==> config.mk <==
export PLATFORM = ihp-sg13g2
export DESIGN_NAME = cga_alu_dbr_queue
export DESIGN_NICKNAME = d
export VERILOG_FILES = /design/src/rtl/cga_alu_dbr_queue.sv
export SDC_FILE = /design/constraint.sdc
export NUM_CORES = 1
export LEC_CHECK = 0
export BUFFER_PORTS_ARGS = -buffer_cell sg13g2_buf_2
export CORE_MARGIN = 20
export CORE_UTILIZATION = 49
export DETAILED_ROUTE_END_ITERATION = 7
export HOLD_SLACK_MARGIN = 0.08
export PLACE_DENSITY = 0.8
export SETUP_SLACK_MARGIN = 0.4
export SYNTH_ARGS = -nofsm -noshare
export SYNTH_HDL_FRONTEND = slang
export SYNTH_SLANG_ARGS = --single-unit
==> constraint.sdc <==
create_clock -name ALUCLK -period 3.5 [get_ports ALUCLK]
set_input_delay 0.35 -clock ALUCLK [delete_from_list [all_inputs] [get_ports ALUCLK]]
set_output_delay 0.35 -clock ALUCLK [all_outputs]
set_load 0.05 [all_outputs]
==> src/rtl/cga_alu_dbr_queue.sv <==
// -----------------------------------------------------------------------------
// cga_alu_dbr_queue
//   Data bus register queue for the CGA ALU. This is a WIDTH x DEPTH FIFO that
//   is loaded from the CD bus. A word can be byte-swapped as it is stored.
//   The queue has a synchronous flush and two sticky error flags, one for
//   overflow and one for underflow. The head entry drives the ALU-side DBR
//   output.
//
// Ports
//   ALUCLK     in   clock; all state changes on the rising edge
//   RESETN     in   synchronous active-low reset
//   CD_15_0    in   CD bus data to load
//   LDDBRN     in   active-low push request
//   RDDBRN     in   active-low pop request
//   SWAPB      in   exchange the two bytes on store
//   FLUSHN     in   active-low synchronous flush (also clears flags)
//   CLRFLGN    in   active-low synchronous clear of the sticky flags
//   DBR_15_0   out  head entry, zero when empty
//   DBR_EMPTY  out  occupancy == 0
//   DBR_FULL   out  occupancy == DEPTH
//   DBR_CNT    out  occupancy 0..DEPTH
//   DBR_OVF    out  sticky: a push was dropped
//   DBR_UNF    out  sticky: a pop was issued on an empty queue
// -----------------------------------------------------------------------------
module cga_alu_dbr_queue #(
    parameter int WIDTH = 16,
    parameter int DEPTH = 4,
    parameter int CW    = $clog2(DEPTH) + 1
) (
    input  logic             ALUCLK,
    input  logic             RESETN,
    input  logic [WIDTH-1:0] CD_15_0,
    input  logic             LDDBRN,
    input  logic             RDDBRN,
    input  logic             SWAPB,
    input  logic             FLUSHN,
    input  logic             CLRFLGN,
    output logic [WIDTH-1:0] DBR_15_0,
    output logic             DBR_EMPTY,
    output logic             DBR_FULL,
    output logic [CW-1:0]    DBR_CNT,
    output logic             DBR_OVF,
    output logic             DBR_UNF
);

    localparam int PW = $clog2(DEPTH);

    logic [WIDTH-1:0] mem_q [DEPTH];
    logic [PW-1:0]    rd_ptr_q, rd_ptr_d;
    logic [PW-1:0]    wr_ptr_q, wr_ptr_d;
    logic [CW-1:0]    cnt_q, cnt_d;
    logic             ovf_q, ovf_d;
    logic             unf_q, unf_d;

    logic             empty, full;
    logic             push, pop;
    logic             ovf_set, unf_set;
    logic [WIDTH-1:0] wdata;

    // The status outputs are decoded from the count register only, so they
    // never depend combinationally on the request inputs.
    assign empty = (cnt_q == '0);
    assign full  = (cnt_q == CW'(DEPTH));

    // A pop is accepted only when the queue holds data. A push is accepted
    // when there is room, or when a pop in the same cycle frees the head slot.
    // There is no empty-queue bypass: a push and a pop on an empty queue
    // store the word and flag an underflow.
    assign pop     = ~RDDBRN & ~empty;
    assign push    = ~LDDBRN & (~full | pop);
    assign ovf_set = ~LDDBRN & full & ~pop;
    assign unf_set = ~RDDBRN & empty;

    assign wdata = SWAPB ? {CD_15_0[WIDTH/2-1:0], CD_15_0[WIDTH-1:WIDTH/2]}
                         : CD_15_0;

    always_comb begin
        rd_ptr_d = rd_ptr_q;
        wr_ptr_d = wr_ptr_q;
        cnt_d    = cnt_q;
        if (push) wr_ptr_d = wr_ptr_q + PW'(1);
        if (pop)  rd_ptr_d = rd_ptr_q + PW'(1);
        if (push && !pop)      cnt_d = cnt_q + CW'(1);
        else if (pop && !push) cnt_d = cnt_q - CW'(1);
        // When a set and a clear happen in the same cycle, the set wins.
        ovf_d = (ovf_q & CLRFLGN) | ovf_set;
        unf_d = (unf_q & CLRFLGN) | unf_set;
    end

    always_ff @(posedge ALUCLK) begin
        if (!RESETN || !FLUSHN) begin
            rd_ptr_q <= '0;
            wr_ptr_q <= '0;
            cnt_q    <= '0;
            ovf_q    <= 1'b0;
            unf_q    <= 1'b0;
        end else begin
            rd_ptr_q <= rd_ptr_d;
            wr_ptr_q <= wr_ptr_d;
            cnt_q    <= cnt_d;
            ovf_q    <= ovf_d;
            unf_q    <= unf_d;
        end
    end

    // The storage array has no reset. Its contents are hidden behind the
    // zero-gated output until they are written.
    always_ff @(posedge ALUCLK) begin
        if (RESETN && FLUSHN && push)
            mem_q[wr_ptr_q] <= wdata;
    end

    assign DBR_15_0  = empty ? '0 : mem_q[rd_ptr_q];
    assign DBR_EMPTY = empty;
    assign DBR_FULL  = full;
    assign DBR_CNT   = cnt_q;
    assign DBR_OVF   = ovf_q;
    assign DBR_UNF   = unf_q;

endmodule
==> results of run 1 <==
worst min path at each step:
stage | start | to | slack, ns | depth (start not counted)
3_5_place_dp | mem_q[3][1]$_DFFE_PP_ | mem_q[3][1]$_DFFE_PP_ | 0.31 | 1
6_report | CLRFLGN | DBR_UNF$_SDFF_PP0_ | 0.23 | 3
3_3_place_gp | mem_q[1][4]$_DFFE_PP_ | mem_q[1][4]$_DFFE_PP_ | 0.31 | 1
5_1_grt | CLRFLGN | DBR_OVF$_SDFF_PP0_ | 0.20 | 3
4_1_cts | CLRFLGN | DBR_UNF$_SDFF_PP0_ | 0.21 | 3
2_1_floorplan | rd_ptr_q[1]$_SDFFE_PP0P_ | register | 0.29 | 2
final cells by class:
| cell class | instances | area, um^2 | share of cell area (%) |
|---|---|---|---|
| clock buffer | 17 | 391.9 | 4.946 |
| clock inverter | 5 | 27.22 | 0.3435 |
| inverter | 5 | 27.22 | 0.3435 |
| multi-input combinational | 161 | 2705 | 34.14 |
| sequential | 75 | 3674 | 46.37 |
| tie | 75 | 544.3 | 6.870 |
| timing repair buffer | 65 | 553.4 | 6.984 |
worst max-delay path, stage by stage (launching register included):
cell and delay, ns:
dfrbpq_1 0.19, buf_1 0.15, nor3_1 0.47, buf_1 0.28, nor2b_1 0.07, buf_2 0.14
logic make-up after synthesis:
logic type / Yosys count / synth area share [%]
mux: 96 / 31.52
flops: 75 / 55.89
simple gates: 48 / 6.818
buf+inv: 21 / 2.843
compound gates: 12 / 1.710
xor+xnor: 5 / 1.104
other cells: 1 / 0.1104
registers in the layout, indices dropped and copies added, names as in the netlist, named ones only:
| register | count |
|---|---|
| DBR_CNT | 3 |
| mem_q | 64 |
| DBR_UNF | 1 |
| DBR_OVF | 1 |
| rd_ptr_q | 2 |
| wr_ptr_q | 2 |
stage by stage:
step / cells / util (%) / setup slack [ns]
3_5_place_dp: 381 / 59.43 / 1.714
5_1_grt: 403 / 62.74 / 1.232
4_1_cts: 403 / 62.74 / 1.443
6_report: 403 / 62.74 / 1.505
2_1_floorplan: 332 / - / 1.847
3_3_place_gp: 381 / 59.43 / 1.758
cell usage in the layout (no fill, tap or decap):
cell and instances:
and2_2 2, o21ai_1 3, nor2_1 10, buf_4 1
and2_1 3, nand2_2 1, nor2b_1 18, a21oi_1 7
mux4_1 16, inv_1 10, nand4_1 1, nand2_1 2
buf_8 16, a22oi_1 2, nand3b_1 3, mux2_1 74
buf_2 45, xnor2_1 4, buf_1 20, xor2_1 1
nand2b_1 1, mux2_2 6, tiehi 75, nor3_1 3
nor4_1 1, dfrbpq_1 75, nor2_2 1, nor4_2 1
nand3_1 1
report_power, final:
| group | internal (mW) | switching (mW) | total [mW] |
|---|---|---|---|
| registers | 1.29 | 0.0347 | 1.33 |
| logic | 0.126 | 0.0784 | 0.204 |
| clock network | 0.349 | 0.223 | 0.572 |
routing by layer:
| metal | track usage [%] | wire, um | part of all wire, % | vias up |
|---|---|---|---|---|
| Metal5 | 0 | 0 | 0 | - |
| Metal4 | 0.05720 | 120 | 1.1 | 0 |
| Metal3 | 10.57 | 4911 | 46 | 16 |
| Metal2 | 15.88 | 5759 | 53 | 982 |
| Metal1 | - | - | - | 1221 |
==> key figures, run 1 <==
Clock tree
  – H-tree depth: 4
  – Maximum buffer depth of the clock tree: 2
  – Clock latency on the worst-skew pair: 0.34 ns
  – Clock-pin slew on the worst setup and hold paths: 0.03 ns
  – # resized after CTS: 0
  – CTS tree: built
  – CTS Sinks: 75
  – Root Buffer: buf_4
  – Hold buffers post-CTS: 0
  – Post-CTS setup buffers: 0
  – Num CTS Buffers: 17

Setup path
  – Worst R2R Start: DBR_CNT[2]$_SDFFE_PP0P_
  – Reg2reg setup slack: 1.80 ns
  – Critical path startpoint category: register
  – Max FO, Critical Path: 8
  – Worst Reg2Reg Path Length in Cells: 7
  – CP startpoint: DBR_CNT[2]$_SDFFE_PP0P_
  – Critical path required time: 3.15 ns
  – Kind of critical path: register to primary output
  – Worst Setup End Kind: primary output
  – Worst Path Arrival: 1.64 ns
  – R2R Path End: mem_q[2][6]$_DFFE_PP_
  – Crit path capture: DBR_15_0[11]

STA
  – RSZ-0062 raised after global routing: false
  – Final min period: 1.995 ns
  – Skew final: 0.004265 ns
  – Fmax: 501.3 MHz
  – Fin. max-slew vios: 0
  – Fin. Hold Viols: 0
  – Final period utilization: 56.99%
  – Max-fanout violation count: 1
  – Setup violators final: 0
  – Worst slew margin: 78.56%
  – Hold slack: 0.2312 ns
  – Slew @ Worst Pin: 0.5377 ns
  – Total Neg Setup Slack: 0 ns

Logic synthesis
  – Cell Area, Synth: 6574 um^2
  – Synthesized area per cell: 25.48 um^2
  – FF+latch count, synth: 75
  – Post-synth top area share: 55.89%
  – Synth Instances: 258
  – Ys Warns: 1
  – Leading post-synthesis cells by cell area: dfrbpq_1 (56%), mux2_1 (20%), mux4_1 (9.3%)
  – Area leader, netlist: dfrbpq_1
  – Post-synth cell types: 28
  – Most common cell in the netlist: dfrbpq_1
  – Post-synth top cells: dfrbpq_1 (75), mux2_1 (74), nor2b_1 (18)
  – Synth Flop Type: dfrbpq_1
  – Register area share after synthesis: 55.89%

Floorplanning
  – Num ports: 46
  – TAP cells: 0
  – Initial Util: 52.05%
  – Chip Height: 155.8 um
  – Chip width: 155.8 um
  – Core Region: 12,630 um^2
  – Die Area: 24,280 um^2
  – Num rows: 29

Routing
  – Via count: 2,219
  – # DRC: 0
  – Drt first-iter violations: 83
  – WL/cell: 26.77 um
  – DRT Pass-1 Iters: 4
  – Detail Route Antenna Nets: 0
  – Sum of routed wire length over all layers: 10,790 um
  – Vias per Instance: 5.506

Global routing
  – Antenna violations before repair: 0
  – Number of global-route vias before repair: 2,561
  – Global-route wire length before repair: 17,000 um
  – GRT Total Usage: 6.471%
  – Congestion Overflow GR: 0
  – Largest net degree at the start of global routing: 17

Layout
  – Nets: 423
  – Cell area after layout: 7923 um^2
  – Fraction of layout cells with a size suffix above 1: 18.11%
  – Ant. Diodes: 0
  – Area grow syn2layout: 20.54%
  – Filler cell count: 602

Power and ir drop
  – Leakage: 345.3 nW
  – Power Total: 2.103 mW
  – Max VDD drop: 2312 uV
  – Pwr dens: 265.4 nW/um^2

Outcome
  – Run status: finished with violations
  – Failing checks: fanout limit

Place
  – DP HPWL: 8328 um
  – Routability Congestion: 0.5015
  – Port Buffers: 45
  – DP Area: 7504 um^2

Hold path
  – Hold Crit Class: input port to register

Flow run
  – Max-cap violation count: 0
Note: power is estimated with default switching activity, not from simulation.
==> run 2, diff against run 1 <==
--- a/config.mk
+++ b/config.mk
@@ -5,12 +5,13 @@
 export SDC_FILE = /design/constraint.sdc
 export NUM_CORES = 1
 export LEC_CHECK = 0
+export ABC_AREA = 1
 export BUFFER_PORTS_ARGS = -buffer_cell sg13g2_buf_2
 export CORE_MARGIN = 20
 export CORE_UTILIZATION = 49
 export DETAILED_ROUTE_END_ITERATION = 7
 export HOLD_SLACK_MARGIN = 0.08
-export PLACE_DENSITY = 0.8
+export PLACE_DENSITY = 0.79
 export SETUP_SLACK_MARGIN = 0.4
 export SYNTH_ARGS = -nofsm -noshare
 export SYNTH_HDL_FRONTEND = slang
==> constraint.sdc (replaced) <==
create_clock -name ALUCLK -period 2 [get_ports ALUCLK]
set_input_delay 0.2 -clock ALUCLK [delete_from_list [all_inputs] [get_ports ALUCLK]]
set_output_delay 0.2 -clock ALUCLK [all_outputs]
set_load 0.05 [all_outputs]
==> key figures, run 2 <==
Logic synthesis
  – Most common cell in the netlist: o21ai_1 (was dfrbpq_1)
  – Synth Flop Type: dfrbpq_1 (unchanged)
  – Area leader, netlist: dfrbpq_1 (unchanged)
  – Ys Warns: 1 (unchanged)
  – Cell Area, Synth: 6862 um^2 (was 6574 um^2)
  – Leading post-synthesis cells by cell area: dfrbpq_1 (54%), o21ai_1 (13%), nand2_1 (7.9%) (was dfrbpq_1 (56%), mux2_1 (20%), mux4_1 (9.3%))
  – Synthesized area per cell: 15.53 um^2 (was 25.48 um^2)
  – Register area share after synthesis: 53.54% (was 55.89%)
  – Post-synth top cells: o21ai_1 (98), dfrbpq_1 (75), nand2_1 (75) (was dfrbpq_1 (75), mux2_1 (74), nor2b_1 (18))
  – Post-synthesis mux area share: 0% (was 31.52%)
  – Synth Instances: 442 (was 258)
  – FF+latch count, synth: 75 (unchanged)
  – Post-synth top area share: 53.54% (was 55.89%)
  – Main combinational cell family by area after synthesis: simple AND/OR/NAND/NOR gates (was multiplexers)
  – Post-synth cell types: 21 (was 28)
  – XOR/XNOR Fraction of Synth Area: 0% (was 1.104%)
  – Compound-Gate Fraction of Synth Area: 18.01% (was 1.710%)
  – Post-synthesis simple-gate area fraction: 20.39% (was 6.818%)

Global routing
  – Congestion Overflow GR: 0 (unchanged)
  – Antenna violations before repair: 0 (unchanged)
  – Number of global-route vias before repair: 3,309 (was 2,561)
  – Largest net degree at the start of global routing: 17 (unchanged)
  – GRT Total Usage: 7.109% (was 6.471%)
  – Global-route wire length before repair: 20,120 um (was 17,000 um)

Clock tree
  – CTS tree: built (unchanged)
  – H-tree depth: 4 (unchanged)
  – Maximum buffer depth of the clock tree: 2 (unchanged)
  – Num CTS Buffers: 17 (unchanged)
  – Root Buffer: buf_4 (unchanged)
  – Clock latency on the worst-skew pair: 0.33 ns (was 0.34 ns)
  – CTS Sinks: 75 (unchanged)
  – Clock-pin slew on the worst setup and hold paths: 0.03 ns (about the same)

Routing
  – Via count: 3,326 (was 2,219)
  – Sum of routed wire length over all layers: 12,660 um (was 10,790 um)
  – WL/cell: 21.13 um (was 26.77 um)
  – Vias per Instance: 5.553 (was 5.506)
  – Metal4 Wirelength: 448 um (was 120 um)
  – WL Metal3: 5222 um (was 4911 um)
  – Wl on Metal2: 6987 um (was 5759 um)
  – Drt first-iter violations: 90 (was 83)
  – DRT Pass-1 Iters: 4 (unchanged)
  – # DRC: 0 (unchanged)
  – Detail Route Antenna Nets: 0 (unchanged)

Place
  – DP HPWL: 9668 um (was 8328 um)
  – Pre-CTS setup slack: 0.6453 ns (was 1.714 ns)
  – Routability Congestion: 0.4801 (was 0.5015)
  – Port Buffers: 45 (unchanged)
  – DP Area: 7735 um^2 (was 7504 um^2)

Setup path
  – Critical path, cell by cell: inv_2 > buf_2 > buf_1 > nand3_1 > a21oi_1 > buf_2 (was buf_1 > nor3_1 > buf_1 > nor2b_1 > buf_2)
  – Worst R2R Start: DBR_CNT[1]$_SDFFE_PP0P_ (was DBR_CNT[2]$_SDFFE_PP0P_)
  – Max stage delay on crit path: 0.18 ns (was 0.47 ns)
  – Worst Path Arrival: 1.28 ns (was 1.64 ns)
  – Critical path startpoint category: register (unchanged)
  – Critical path required time: 1.80 ns (was 3.15 ns)
  – Max FO, Critical Path: 8 (unchanged)
  – Cell family with most CP delay: buffers and inverters (unchanged)
  – Slowest stage cell on the critical path: dfrbpq_1 (was nor3_1)
  – WP buf/inv: 4 (was 3)
  – Worst Setup End Kind: primary output (unchanged)
  – Crit-path most repeated cell: buf_2 (was buf_1)
  – Kind of critical path: register to primary output (unchanged)

Power and ir drop
  – Clock share of power: 26.8% (was 27.2%)
  – Pwr dens: 447.8 nW/um^2 (was 265.4 nW/um^2)
  – Power Total: 3.727 mW (was 2.103 mW)
  – Internal: 3.052 mW (was 1.766 mW)
  – Switching Power: 0.6749 mW (was 0.3365 mW)
  – Switching share of total power: 18.11% (was 16.01%)
  – Logic gate share of total power: 10.6% (was 9.7%)
  – Sequential power share: 62.6% (was 63.1%)
  – Max VDD drop: 5096 uV (was 2312 uV)
  – Leakage: 361.1 nW (was 345.3 nW)

Floorplanning
  – Num rows: 30 (was 29)
  – Chip Height: 158.3 um (was 155.8 um)
  – Initial Util: 51.25% (was 52.05%)
  – TAP cells: 0 (unchanged)
  – Core Region: 13,390 um^2 (was 12,630 um^2)
  – Die Area: 25,070 um^2 (was 24,280 um^2)
  – Num ports: 46 (unchanged)
  – Chip width: 158.3 um (was 155.8 um)

Layout
  – Area grow syn2layout: 21.28% (was 20.54%)
  – Flip-flop and latch area: 3674 um^2 (unchanged)
  – Cell area after layout: 8323 um^2 (was 7923 um^2)
  – Commonest non-fill, non-tap cell in the layout: o21ai_1
  – Biggest register: mem_q (unchanged)
  – Ant. Diodes: 0 (unchanged)
  – Fraction of layout cells with a size suffix above 1: 14.19% (was 18.11%)
  – Max reg flops: 64 (unchanged)
  – Most frequent cells in the layout: o21ai_1 (98), dfrbpq_1 (75), tiehi (75), nand2_1 (75) (was dfrbpq_1 (75), tiehi (75), mux2_1 (74))
  – Filler cell count: 706 (was 602)
  – Nets: 619 (was 423)
  – Multi-input logic area: 2645 um^2 (was 2705 um^2)

STA
  – Fin. Hold Viols: 0 (unchanged)
  – Fmax: 674.4 MHz
  – Worst slew margin: 86.65% (was 78.56%)
  – Final setup margin: 0.5173 ns (was 1.505 ns)
  – RSZ-0062 raised after global routing: false (unchanged)
  – Total Neg Setup Slack: 0 ns (unchanged)
  – Fin. max-slew vios: 0 (unchanged)
  – Hold slack: 0.1205 ns (was 0.2312 ns)
  – Final min period: 1.483 ns
  – Max-fanout violation count: 1 (unchanged)
  – Slew @ Worst Pin: 0.3348 ns (was 0.5377 ns)
  – Setup violators final: 0 (unchanged)
  – Final period utilization: 74.13%
  – Skew final: 0.003092 ns (was 0.004265 ns)

Outcome
  – Run status: finished with violations (unchanged)
  – Failing checks: fanout limit (unchanged)

Hold path
  – Worst Hold Launch: RDDBRN (was CLRFLGN)
  – Hold Crit Class: input port to register (unchanged)

Flow run
  – Max-cap violation count: 0 (unchanged)
-- run 2: changes by cell type after synthesis, moves of 5 or more --
cell,previous run,this run
buf_8,2,7
mux4_1,16,0
inv_1,5,32
mux2_1,74,0
nand3_1,1,22
nor2b_1,18,3
o21ai_1,3,98
mux2_2,6,0
buf_4,0,5
a21oi_1,7,37
nand2_1,2,75
nand2b_1,1,48
-- run 2: path summary, 6_finish.rpt --
path / endpoint / slack, ns / cells past startpoint
max: DBR_15_0[10] / 0.52 / 6
min reg2reg: mem_q[1][8]$_DFFE_PP_ / 0.29 / 2
max reg2reg: mem_q[0][7]$_DFFE_PP_ / 0.61 / 9
min: DBR_UNF$_SDFF_PP0_ / 0.12 / 4
-- run 2: layout make-up --
type                    instances  share of cell area [%]
clock buffers                  17                   4.709
clock inverters                 5                  0.3270
tie cells                      75                   6.540
repair buffers                 89                   10.27
multi-input cells             305                   31.79
inverters                      33                   2.224
flip-flops and latches         75                   44.15
-- run 2: cell families (layout without fill, tap and decap cells) --
kind of cell,Yosys count,count (layout)
buffers and inverters,61,144
AND/OR/NAND/NOR,169,169
AO/OA/AOI/OAI,136,136
other,1,75
flip-flops,75,75
-- run 2: power by group through the flow --
stage	combinational [mW]	sequential, mW	clock [mW]
after CTS	0.384	2.33	1.02
final	0.394	2.33	0.998
after global placement	0.363	2.35	0
after detailed placement	0.376	2.35	0
after global routing	0.443	2.35	1.07
after floorplan	0.284	2.34	0
-- run 2: per-stage QoR --
stage                     std cells  util, %
after floorplan                 516        -
after global placement          572    57.76
after detailed placement        572    57.76
after CTS                       599    61.60
after global routing            599    62.15
final                           599    62.15
-- run 2: metal layers --
layer | up-vias | GRT usage [%] | part of all wire [%]
Metal1 | 1747 | - | -
Metal2 | 1493 | 18.41 | 55
Metal3 | 86 | 10.72 | 41
Metal4 | 0 | 0.2035 | 3.5
Metal5 | - | 0 | 0
-- run 2: tightest hold or removal path: cells and delay by family --
family	cells	cell delay, ns
and+or+nand+nor	1	0.03
AOI/OAI and AO/OA	1	0.07
buffers and inverters	2	0.11
-- run 2: timing repair --
action | CTS | global route
setup buffers | 0 | 0
resized for setup | 5 | 17
hold buffers | 5 | 0
hold endpoints to repair | 3 | 0
endpoints found under the setup margin | 8 | 14
